### src/rtl/fifo_pkg.sv
// ---------------------------------------------------------------------------
// fifo_pkg: shared definitions for the parametrised synchronous FIFO.
//   PTR_W(depth)    : pointer width for a power-of-2 depth.
//   FIFO_MODE_STD   : registered read mode selector value.
//   FIFO_MODE_FWFT  : first-word-fall-through read mode selector value.
// ---------------------------------------------------------------------------
package fifo_pkg;

   localparam int unsigned FIFO_MODE_STD  = 0;
   localparam int unsigned FIFO_MODE_FWFT = 1;

   // Pointer width; occupancy count is one bit wider to represent DEPTH.
   function automatic int unsigned PTR_W(input int unsigned depth);
      return $clog2(depth);
   endfunction

endpackage

### src/rtl/fifo_mem.sv
// ---------------------------------------------------------------------------
// fifo_mem: DATA_W x DEPTH storage, one synchronous write port and one
// asynchronous read port. Contents are intentionally not reset.
//   clk   in  clock
//   we    in  write enable
//   waddr in  write address
//   wdata in  write data
//   raddr in  read address
//   rdata out read data (combinational from raddr)
// ---------------------------------------------------------------------------
module fifo_mem
   import fifo_pkg::*;
#(
   parameter int unsigned DATA_W = 8,
   parameter int unsigned DEPTH  = 16
) (
   input  logic                      clk,
   input  logic                      we,
   input  logic [PTR_W(DEPTH)-1:0]   waddr,
   input  logic [DATA_W-1:0]         wdata,
   input  logic [PTR_W(DEPTH)-1:0]   raddr,
   output logic [DATA_W-1:0]         rdata
);

   logic [DATA_W-1:0] mem_q [DEPTH];

   // Write port
   always_ff @(posedge clk) begin
      if (we) begin
         mem_q[waddr] <= wdata;
      end
   end

   // Asynchronous read port
   assign rdata = mem_q[raddr];

endmodule

### src/rtl/fifo_sync_param.sv
// ---------------------------------------------------------------------------
// fifo_sync_param: parametrised single-clock FIFO with occupancy count,
// programmable almost-full/almost-empty flags, sticky error flags and a
// selectable registered or first-word-fall-through read mode.
//   clk          in  clock, rising edge
//   rst          in  asynchronous active-high reset
//   wr_en        in  write request
//   d_in         in  write data
//   rd_en        in  read request (acknowledge in FWFT mode)
//   clr_err      in  synchronous clear of overflow/underflow
//   d_out        out read data
//   d_valid      out d_out holds valid data
//   full         out count == DEPTH
//   empty        out count == 0
//   almost_full  out count >= AF_THRESH
//   almost_empty out count <= AE_THRESH
//   count        out occupancy 0..DEPTH
//   overflow     out sticky: write attempted while full
//   underflow    out sticky: read attempted while empty
// ---------------------------------------------------------------------------
module fifo_sync_param
   import fifo_pkg::*;
#(
   parameter int unsigned DATA_W    = 8,
   parameter int unsigned DEPTH     = 16,
   parameter int unsigned AF_THRESH = 12,
   parameter int unsigned AE_THRESH = 2,
   parameter int unsigned FWFT      = 0
) (
   input  logic                    clk,
   input  logic                    rst,
   input  logic                    wr_en,
   input  logic [DATA_W-1:0]       d_in,
   input  logic                    rd_en,
   input  logic                    clr_err,
   output logic [DATA_W-1:0]       d_out,
   output logic                    d_valid,
   output logic                    full,
   output logic                    empty,
   output logic                    almost_full,
   output logic                    almost_empty,
   output logic [PTR_W(DEPTH):0]   count,
   output logic                    overflow,
   output logic                    underflow
);

   localparam int unsigned PW = PTR_W(DEPTH);
   localparam int unsigned CW = PW + 1;

   logic [PW-1:0]     wr_ptr_q, wr_ptr_d;
   logic [PW-1:0]     rd_ptr_q, rd_ptr_d;
   logic [CW-1:0]     count_q, count_d;
   logic              ovf_q, ovf_d;
   logic              unf_q, unf_d;
   logic              full_c, empty_c;
   logic              wr_acc, rd_acc;
   logic [DATA_W-1:0] rdata;

   // Status flags decoded from the registered count
   assign full_c       = (count_q == CW'(DEPTH));
   assign empty_c      = (count_q == CW'(0));
   assign full         = full_c;
   assign empty        = empty_c;
   assign almost_full  = (count_q >= CW'(AF_THRESH));
   assign almost_empty = (count_q <= CW'(AE_THRESH));
   assign count        = count_q;
   assign overflow     = ovf_q;
   assign underflow    = unf_q;

   // Accept decisions use the pre-edge flags, so full/empty never bypass
   assign wr_acc = wr_en & ~full_c;
   assign rd_acc = rd_en & ~empty_c;

   // Next-state for pointers, count and sticky errors
   always_comb begin
      wr_ptr_d = wr_ptr_q;
      rd_ptr_d = rd_ptr_q;
      count_d  = count_q;
      if (wr_acc) wr_ptr_d = wr_ptr_q + PW'(1);
      if (rd_acc) rd_ptr_d = rd_ptr_q + PW'(1);
      case ({wr_acc, rd_acc})
         2'b10:   count_d = count_q + CW'(1);
         2'b01:   count_d = count_q - CW'(1);
         default: count_d = count_q;
      endcase
      // A set event in the same cycle as clr_err wins
      ovf_d = (ovf_q & ~clr_err) | (wr_en & full_c);
      unf_d = (unf_q & ~clr_err) | (rd_en & empty_c);
   end

   // State registers
   always_ff @(posedge clk or posedge rst) begin
      if (rst) begin
         wr_ptr_q <= '0;
         rd_ptr_q <= '0;
         count_q  <= '0;
         ovf_q    <= 1'b0;
         unf_q    <= 1'b0;
      end else begin
         wr_ptr_q <= wr_ptr_d;
         rd_ptr_q <= rd_ptr_d;
         count_q  <= count_d;
         ovf_q    <= ovf_d;
         unf_q    <= unf_d;
      end
   end

   fifo_mem #(
      .DATA_W (DATA_W),
      .DEPTH  (DEPTH)
   ) u_mem (
      .clk   (clk),
      .we    (wr_acc),
      .waddr (wr_ptr_q),
      .wdata (d_in),
      .raddr (rd_ptr_q),
      .rdata (rdata)
   );

   // Read-mode output stage
   if (FWFT == FIFO_MODE_FWFT) begin : g_fwft
      // Head word is presented directly; rd_en only acknowledges it
      assign d_out   = rdata;
      assign d_valid = ~empty_c;
   end else begin : g_std
      logic [DATA_W-1:0] dout_q, dout_d;
      logic              dvalid_q, dvalid_d;

      always_comb begin
         dout_d   = dout_q;
         dvalid_d = rd_acc;
         if (rd_acc) dout_d = rdata;
      end

      always_ff @(posedge clk or posedge rst) begin
         if (rst) begin
            dout_q   <= '0;
            dvalid_q <= 1'b0;
         end else begin
            dout_q   <= dout_d;
            dvalid_q <= dvalid_d;
         end
      end

      assign d_out   = dout_q;
      assign d_valid = dvalid_q;
   end

endmodule

### config.mk
export PLATFORM = asap7
export DESIGN_NAME = fifo_sync_param
export DESIGN_NICKNAME = d
export VERILOG_FILES = /design/src/rtl/fifo_pkg.sv /design/src/rtl/fifo_mem.sv /design/src/rtl/fifo_sync_param.sv
export SDC_FILE = /design/constraint.sdc
export NUM_CORES = 1
export LEC_CHECK = 0
export BUFFER_PORTS_ARGS = -buffer_cell BUFx4_ASAP7_75t_R
export CAP_MARGIN = 30
export CORE_MARGIN = 1
export CORE_UTILIZATION = 45
export CORNER = TC
export CTS_CLUSTER_DIAMETER = 15
export CTS_CLUSTER_SIZE = 28
export DETAILED_ROUTE_END_ITERATION = 12
export SLEW_MARGIN = 20
export SYNTH_ARGS = -nofsm -noshare
export SYNTH_HDL_FRONTEND = slang
export SYNTH_SLANG_ARGS = --single-unit
### constraint.sdc
# times in ps, capacitances in fF
create_clock -name clk -period 715 [get_ports clk]
set_input_delay 0 -clock clk [delete_from_list [all_inputs] [get_ports clk]]
set_output_delay 0 -clock clk [all_outputs]
set_load 0.5 [all_outputs]
## After elaboration in Yosys (flattened, before gate mapping)

Memories as Yosys holds them, arrays and structs flattened. A register that Yosys moved wholly into a read port is not among the register bits.
Cells that the tools add are included.

| storage, ports and cells | value |
|---|---|
| flip-flop bits (word level) | 16 |
| latch bits | 0 |
| RAM bits | 128 |
| bits in read-only memories | 0 |
| input port bits | 13 |
| output and inout bits | 20 |
| word-level logic and storage cells | 32 |
| memories | 1 |

Memories:

| name | words | bits a word | read ports | clocked after memory_dff | wr ports | RTL line | RTL |
|---|---|---|---|---|---|---|---|
| u_mem.mem_q | 16 | 8 | 1 | 1 | 1 | fifo_mem.sv:25 | `logic [DATA_W-1:0] mem_q [DEPTH];` |

| cells by class | value |
|---|---|
| add/subtract/negate cells | 4 |
| multiply operators | 0 |
| divide/modulo/power cells | 0 |
| magnitude comparators | 2 |
| eq/ne operators | 3 |
| shifts and indexed selects | 0 |
| multiplexer cells | 3 |
| bitwise logic cells | 11 |
| reductions and logical operators | 2 |

Operator list:

| operator | count |
|---|---|
| 5-bit one-hot mux with 2 select lines | 1 |
| 4-bit by 1-bit adder with 4-bit output, second input constant | 2 |
| 1-bit AND | 6 |
| 5-bit by 1-bit adder with 5-bit output, second input constant | 1 |
| 5-bit equality test, second input constant | 1 |
| 5-bit by 4-bit greater-or-equal comparator with 1-bit output, second input constant | 1 |
| 5-bit by 2-bit less-or-equal comparator with 1-bit output, second input constant | 1 |
| 5-bit logical NOT | 1 |
| 5-bit by 1-bit subtractor with 5-bit output, second input constant | 1 |
| 1-bit NOT | 3 |
| 2-bit by 1-bit equality test with 1-bit output, second input constant | 1 |
| 2-bit equality test, second input constant | 1 |
| 1-bit two-way mux | 2 |
| 1-bit bitwise OR | 2 |
| 2-bit nonzero test | 1 |

## Logic depth before layout (Yosys ltp)

Gate-level depths: netlist (run 1).

| depth | value |
|---|---|
| word-level depth | 5 |
| gate-level depth with buffers | 13 |
| mapped depth without buffers | 11 |

## Modules after synthesis

A second synthesis (run 1) with hierarchy kept.

| unflattened totals | value |
|---|---|
| cells, all modules | 811 |
| area, all modules | 107.848 µm² |

Modules (own cells, without submodules):

| module | times used | cells each | area each (µm²) | seq. area each (µm²) |
|---|---|---|---|---|
| fifo_mem | 1 | 694 | 90.454 | 37.325 |
| fifo_sync_param | 1 | 117 | 17.394 | 9.098 |

## Worst setup path after synthesis (run 1)

Ideal clock, no wire load.

| timing | value |
|---|---|
| kind | reg2reg |
| start point | reg count_q[1], in the netlist count[1] |
| end point | reg count_q[3], in the netlist count[3] |
| setup time | 19.0 ps |
| data arrival time | 424.7 ps |
| data required time | 696.0 ps |
| slack | 271.3 ps |
| stages on the path, launching flop included | 13 |
| path buffers | 1 |
| clock period less this slack | 443.7 ps |
| cells stage by stage | DFFASRHQNx1 AND5x2 OR2x2 BUFx3 INVx1 OA21x2 FAx1 INVx1 FAx1 OR2x2 NOR3x1 OR4x1 XNOR2x2 |

| between the ends | value |
|---|---|
| cells in the longest elaborated chain, start to end | 5 |
| elaborated cells between the ends (all ways) | 12 |
| those cells by class | 2 x add/sub; 3 x eq/ne; 1 x mux; 4 x bitwise; 2 x reduce/logical |

Ends and longest elaborated chain:

| what | RTL line | RTL |
|---|---|---|
| from (decl) | fifo_sync_param.sv:52 | `logic [CW-1:0] count_q, count_d;` |
| from (signal assigned) | fifo_sync_param.sv:102 | `count_q <= count_d;` |
| 5-bit logical NOT * | fifo_sync_param.sv:61 | `assign empty_c = (count_q == CW'(0));` |
| named net empty | fifo_sync_param.sv:39 | `output logic empty,` |
| 1-bit NOT * | fifo_sync_param.sv:72 | `assign rd_acc = rd_en & ~empty_c;` |
| 1-bit AND * | fifo_sync_param.sv:72 |  |
| named net g_std.dvalid_d | fifo_sync_param.sv:127 | `logic dvalid_q, dvalid_d;` |
| 2-bit by 1-bit equality test with 1-bit output or 2-bit equality test (tied branches) | fifo_sync_param.sv:81 | `case ({wr_acc, rd_acc})` |
| 5-bit one-hot mux with 2 select lines or 2-bit nonzero test (tied branches) | n/a |  |

Mark *: on every way through the listed nets, which the timed path passes. The rest lies on a longest branch.
A chain may end at the register's enable or synchronous reset.

## Final worst setup path (run 1)

| timing | value |
|---|---|
| start point | reg count_q[4], in the netlist count[4] |
| end point | reg count_q[3], in the netlist count[3] |

| between the ends | value |
|---|---|
| cells in the longest elaborated chain, start to end | 5 |
| elaborated cells between the ends (all ways) | 10 |
| those cells by class | 3 x eq/ne; 1 x mux; 4 x bitwise; 2 x reduce/logical |

Ends and longest elaborated chain:

| what | RTL line |
|---|---|
| 5-bit logical NOT * | fifo_sync_param.sv:61 |
| 1-bit NOT * | fifo_sync_param.sv:72 |
| 1-bit AND * | fifo_sync_param.sv:72 |
| named net g_std.dvalid_d | fifo_sync_param.sv:127 |
| 2-bit by 1-bit equality test with 1-bit output or 2-bit equality test (tied branches) | fifo_sync_param.sv:81 |
| 5-bit one-hot mux with 2 select lines or 2-bit nonzero test (tied branches) | n/a |

Marked as above.

==> reports/results.md, run 1 <==
### Status
- completed — status

### CTS
- 15 ps — clock transition time at the flip-flop clock pins of the worst setup and hold paths
- 86 ps — clock latency reported for the late side of the worst-skew pair
- 17 — number of clock buffers inserted by TritonCTS
- 4 — number of levels in the clock H-tree
- 152 — clock sink count
- BUFx4_ASAP7_75t_R — clock root buffer master
- done — TritonCTS clock tree
- 2 — maximum clock insertion buffer count
- 0 — number of buffers inserted to repair setup after CTS

### Placed design
- 32 — buffers added on ports
- 1.55 mm — final HPWL from detailed placement
- 0.570 — RD Place Congestion
- 1,000 — number of instances in the placed design
- 188 ps — worst slack at placement

### Synthesis
- 1 — Ys Warns
- 0.158 — share of synthesized registers carrying an async set or reset
- 111 um2 — mapped cell area
- 33 — unique cell type count in the Yosys netlist
- 896 — cell count after synthesis
- DFFHQNx1_ASAP7_75t_R — most instantiated flip-flop cell in the synthesis netlist
- 0.124 um2 — post-synthesis average cell area
- 0.419 — sequential fraction of the synthesis area
- 152 — total of flip-flops plus latches after synthesis

### Routing
- 189 um — M4 Wirelength
- 0 — count of unresolved DRC violations after routing
- 187 — Initial DRC Count
- 7,955 — via count
- 4 — total iterations of the first detailed-routing run
- 1.24 mm — M3 routed WL
- 1.10 mm — routed length on M2
- 7.50 — via-per-instance ratio
- 2.43 um — average wire per standard cell
- 0 — antenna viol nets, final
- 2.57 mm — wire length after detailed routing

### Flow run
- 0 — Max-cap violations

### Global route
- 3.93 mm — wire length of the first global-routing pass
- 0.0992 — total track usage
- 67 — largest net degree at the start of global routing
- 0 — GRT overflow
- 6,970 — via count of the first global-routing pass

### Setup path
- reg2reg — Worst Path Class, Setup
- register — crit end category
- 783 ps — critical path data required time
- 26 — highest net fanout along the worst path
- register — crit path launch type
- 595 ps — Arr. time, crit path

### Die
- 57 — standard-cell rows
- 241 um2 — area of the core
- 17.7 um — overall die width
- 0.460 — initial cell density of the core
- 313 um2 — die area
- 33 — num ports
- 17.7 um — DIE HEIGHT

### Cells and area
- 9.80% — Area Overhead vs Synth
- AO21x1_ASAP7_75t_R — most common cell after layout, fill and taps aside
- 0 — count of inserted antenna diode cells
- 0.505 — share of the core filled with cells
- 948 — number of nets in the layout
- AO21x1_ASAP7_75t_R (193), INVx1_ASAP7_75t_R (158), DFFHQNx1_ASAP7_75t_R (128) — top library cells by usage in the layout, fill and taps aside
- 0.216 — share of post-route cells with drive strength above 1
- 1,060 — post-route insts no fill
- 1,263 — FILL cells

### STA
- false — RSZ-0062 raised after global routing
- 0 — Final Hold Violating Endpoints
- 4.13 ps — Post-Route Hold Slack
- 0.737 — Final period util
- 1.90 GHz — Fmax
- 229 ps — actual transition at the worst max-transition pin
- 0 ps — post-route setup TNS
- 0 — max-slew violation total from the final report
- 188 ps — minimum setup slack in the final design
- 527 ps — Period minus WS final
- 0 — final number of setup-violating endpoints
- 0.285 — worst max-slew margin expressed relative to the limit
- 6.83 ps — setup skew after layout

### Min path
- in2reg — path class of the lowest-slack min-delay path

### Power
- 11,500 nW/um2 — pwr dens
- 0.00474 V — worst-case vdd ir drop
- 95.1 nW — leakage dissipation

-- cell type report --
type	instances	area [um2]	share of cell area
timing repair buffer	67	6.44	0.0529
tie	24	1.05	0.00862
sequential	152	46.4	0.381
clock buffer	25	4.94	0.0406
multi-input combinational	512	52.0	0.427
tap	114	3.32	0.0273
inverter	159	6.97	0.0572
clock inverter	7	0.612	0.00503
-- logic make-up (layout without fill, tap and decap cells) --
logic type | after synthesis | in the layout | synth area share
compound gates | 252 | 252 | 0.244
simple gates | 251 | 251 | 0.211
buf+inv | 231 | 258 | 0.112
flops | 152 | 152 | 0.419
xor+xnor | 7 | 7 | 0.0101
fa+ha+maj | 2 | 2 | 0.00368
other cells | 1 | 24 | 0.000394
-- sequential cells by signal (all words and copies together) (netlist names) --
| signal | flops |
|---|---|
| u_mem.mem_q | 128 |
| wr_ptr_q | 4 |
| count | 5 |
| overflow | 1 |
| d_valid | 1 |
| d_out | 8 |
| underflow | 1 |
| rd_ptr_q | 4 |
-- stage by stage --
| stage | power (mW) | area [um2] |
|---|---|---|
| 2_1_floorplan | 1.06 | 112 |
| 3_3_place_gp | 1.14 | 114 |
| 3_5_place_dp | 1.15 | 114 |
| 4_1_cts | 1.40 | 122 |
| 5_1_grt | 1.45 | 122 |
| 6_report | 1.40 | 122 |
-- synth_stat cells (all sizes together), types with 3 or more instances --
cell / instances / area (um2)
OA211: 4 / 0.467
BUF: 72 / 5.47
NOR2: 5 / 0.437
AO222: 8 / 1.40
OR3: 3 / 0.262
AND2: 74 / 6.47
AND4: 53 / 5.41
OR2: 6 / 0.525
INV: 159 / 6.95
AND3: 81 / 7.09
AOI221: 29 / 5.92
AO21: 193 / 16.9
OR5: 7 / 0.816
DFFASRHQN: 24 / 9.10
XNOR2: 7 / 1.12
OA21: 4 / 0.408
AOI211: 6 / 1.05
NAND2: 15 / 1.31
DFFHQN: 128 / 37.3
AOI21: 3 / 0.350
-- power by group --
| part | internal (mW) | switching, mW | total (mW) |
|---|---|---|---|
| Sequential | 0.457 | 0.0762 | 0.533 |
| Clock | 0.146 | 0.103 | 0.250 |
| Combinational | 0.294 | 0.322 | 0.616 |
-- repair_timing --
item	CTS	global route
hold buffers	28	0
gates resized for setup	0	0
endpoints found under the hold margin	159	0
-- metal layers --
layer  GRT usage  share of wire
M6             0              0
M3         0.192           0.48
M7             0              0
M5        0.0170          0.013
M4        0.0203          0.073
M2         0.255           0.43
-- critical path, cell delays in order (launching register included) --
cell	delay [ps]
DFFASRHQNx1_ASAP7_75t_R	88
AND5x2_ASAP7_75t_R	49
OR2x2_ASAP7_75t_R	66
INVx1_ASAP7_75t_R	43
OA21x2_ASAP7_75t_R	35
FAx1_ASAP7_75t_R	41
INVx1_ASAP7_75t_R	23
FAx1_ASAP7_75t_R	44
OR2x2_ASAP7_75t_R	34
NOR3x1_ASAP7_75t_R	14
OR4x1_ASAP7_75t_R	40
XNOR2x2_ASAP7_75t_R	30
-- final timing paths --
kind	from	to	slack [ps]	depth (start not counted)
hold reg to reg	u_mem.mem_q[12][4]$_DFFE_PP_	u_mem.mem_q[12][4]$_DFFE_PP_	66	2
setup reg to reg	count[4]$_DFFE_PP0P_	count[3]$_DFFE_PP0P_	188	11
hold / removal	wr_en	count[3]$_DFFE_PP0P_	4	5
setup / recovery	count[4]$_DFFE_PP0P_	count[3]$_DFFE_PP0P_	188	11
max in group asynchronous	rst	d_out[7]$_DFFE_PP0P_	656	4
min in group asynchronous	rst	rd_ptr_q[0]$_DFFE_PP0P_	13	4
Note: power is estimated with default switching activity, not from simulation.
==> inputs of run 2 (changes only) <==
Clock period 715 ps to 500 ps, I/O delays scaled along.
==> run 2 against run 1 <==
Effect of this change:
- die area did not move
- highest routed layer unchanged
- combinational power increased by 42%
- critical path type unchanged
- largest cell class unchanged
- setup slack worse by 140 ps
- critical path depth unchanged
- final cell count rose by 0.19%
- via count down 0.96%
- largest power group unchanged
- total power is 44% higher
==> reports/results.md, run 2 (synthesis results as in run 1) <==
### Cells and area
- 951 — number of nets in the layout, +0.32%
- AO21x1_ASAP7_75t_R (193), INVx1_ASAP7_75t_R (158), DFFHQNx1_ASAP7_75t_R (128) — top library cells by usage in the layout, fill and taps aside
- u_mem.mem_q — register ranked first by flip-flop count
- AO21x1_ASAP7_75t_R — most common cell after layout, fill and taps aside
- 122 um2 — post-route cell area, +0.20%
- 0 — count of inserted antenna diode cells, unchanged
- 10.0% — Area Overhead vs Synth
- 128 — flip-flop count of the largest register after layout, unchanged
- 0.217 — share of post-route cells with drive strength above 1, +0.00165

### Setup path
- register — crit end category
- count[1]$_DFFE_PP0P_ — startpoint of the worst setup timing path
- 513 ps — Arr. time, crit path, -82 ps
- reg2reg — Worst Path Class, Setup
- 564 ps — critical path data required time, -219 ps
- count[1]$_DFFE_PP0P_ — r2r startpoint
- register — crit path launch type
- 6 — highest net fanout along the worst path, -77%

### STA
- 0 — Final Hold Violating Endpoints, unchanged
- false — RSZ-0062 raised after global routing
- 0 — max-slew violation total from the final report, unchanged
- 0 ps — post-route setup TNS, unchanged
- 2.23 GHz — Fmax, +17%
- 0.898 — Final period util, +0.161
- 221 ps — actual transition at the worst max-transition pin, -8.14 ps
- 0 — final number of setup-violating endpoints, unchanged
- 449 ps — Period minus WS final, -78.1 ps
- 5.95 ps — setup skew after layout, -0.872 ps
- 0.310 — worst max-slew margin expressed relative to the limit, +0.0254

### Power
- 95.7 nW — leakage dissipation, +0.70%
- 0.00727 V — worst-case vdd ir drop, +54%
- 16,400 nW/um2 — pwr dens, +43%

### Routing
- 0 — antenna viol nets, final, unchanged
- 2.42 um — average wire per standard cell, about the same
- 7,879 — via count, -0.96%
- 7.42 — via-per-instance ratio, -1.1%
- 0 — count of unresolved DRC violations after routing, unchanged
- 272 — Initial DRC Count, +45%
- 4 — total iterations of the first detailed-routing run, unchanged
- 2.58 mm — wire length after detailed routing, +0.12%

### Die
- 313 um2 — die area, unchanged
- 17.7 um — DIE HEIGHT, unchanged
- 0.460 — initial cell density of the core, unchanged
- 33 — num ports, unchanged
- 241 um2 — area of the core, unchanged
- 17.7 um — overall die width, unchanged
- 57 — standard-cell rows, unchanged

### CTS
- 152 — clock sink count, unchanged
- done — TritonCTS clock tree
- 2 — maximum clock insertion buffer count, unchanged
- BUFx4_ASAP7_75t_R — clock root buffer master
- 17 — number of clock buffers inserted by TritonCTS, unchanged
- 4 — number of levels in the clock H-tree, unchanged
- 85 ps — clock latency reported for the late side of the worst-skew pair, about the same
- 0 — number of buffers inserted to repair setup after CTS, unchanged
- 16 ps — clock transition time at the flip-flop clock pins of the worst setup and hold paths, about the same

### Status
- completed — status

### Placed design
- 114 um2 — Area after DPL, about the same
- 0.562 — RD Place Congestion, -1.3%
- 1.56 mm — final HPWL from detailed placement, +0.41%
- 32 — buffers added on ports, unchanged

### Global route
- 0.0996 — total track usage, +0.000397
- 6,933 — via count of the first global-routing pass, -0.53%
- 67 — largest net degree at the start of global routing, unchanged
- 0 — GRT overflow, unchanged
- 3.94 mm — wire length of the first global-routing pass, +0.31%

### Min path
- in2reg — path class of the lowest-slack min-delay path
- wr_en — Hold Startpoint

### Flow run
- 0 — Max-cap violations, unchanged

run 2: report_power, final:
| part | switching (mW) | total, mW | leakage, nW | internal (mW) |
|---|---|---|---|---|
| registers | 0.107 | 0.760 | 33.5 | 0.653 |
| clock network | 0.146 | 0.372 | 8.60 | 0.226 |
| logic | 0.461 | 0.876 | 53.6 | 0.414 |
run 2: layer usage:
| metal | vias up | wire length (um) | track usage |
|---|---|---|---|
| M5 | 0 | 33 | 0.0158 |
| M1 | 3092 | - | - |
| M7 | - | 0 | 0 |
| M4 | 36 | 236 | 0.0272 |
| M2 | 4320 | 1100 | 0.255 |
| M6 | 0 | 0 | 0 |
| M3 | 431 | 1210 | 0.189 |
run 2: through the flow:
stage | util | hold WS (ps) | setup WS [ps] | power, mW | cells
after floorplan | - | 10.9 | 56.3 | 1.52 | 919
after global placement | 0.474 | 36.4 | 64.5 | 1.64 | 1003
after detailed placement | 0.474 | 36.4 | 59.2 | 1.64 | 1003
after CTS | 0.506 | 1.33 | 51.5 | 2.01 | 1062
after global routing | 0.506 | 2.98 | 37.3 | 2.07 | 1062
final | 0.506 | 4.01 | 51.1 | 2.01 | 1062
run 2: cell type report:
type / instances / area [um2]
fillers: 1261 / 119
multi-input cells: 512 / 52.0
flip-flops and latches: 152 / 46.4
inverters: 159 / 6.97
repair buffers: 70 / 6.42
clock buffers: 25 / 5.29
well taps: 114 / 3.32
tie cells: 24 / 1.05
clock inverters: 6 / 0.539
run 2: worst max-delay path, cell delays in order, from the launching register on:
cell and delay (ps):
DFFASRHQNx1_ASAP7_75t_R 80, AND5x2_ASAP7_75t_R 50, OR2x2_ASAP7_75t_R 23, INVx1_ASAP7_75t_R 18, OA21x2_ASAP7_75t_R 29, FAx1_ASAP7_75t_R 42
INVx1_ASAP7_75t_R 24, FAx1_ASAP7_75t_R 44, OR2x2_ASAP7_75t_R 35, NOR3x1_ASAP7_75t_R 14, OR4x1_ASAP7_75t_R 38, XNOR2x2_ASAP7_75t_R 30
run 2: worst paths after layout:
check,to,slack (ps),cells past startpoint
max,count[3]$_DFFE_PP0P_,51,11
min,overflow$_DFF_PP0_,4,5
min reg2reg,u_mem.mem_q[12][2]$_DFFE_PP_,66,2
max reg2reg,count[3]$_DFFE_PP0P_,51,11
min in group asynchronous,rd_ptr_q[0]$_DFFE_PP0P_,11,4
max in group asynchronous,wr_ptr_q[1]$_DFFE_PP0P_,445,4
run 2: what timing repair did:
item | 4_1_cts | 5_1_grt
gates resized for setup | 0 | 0
hold buffers | 28 | 0
endpoints found under the hold margin | 159 | 0
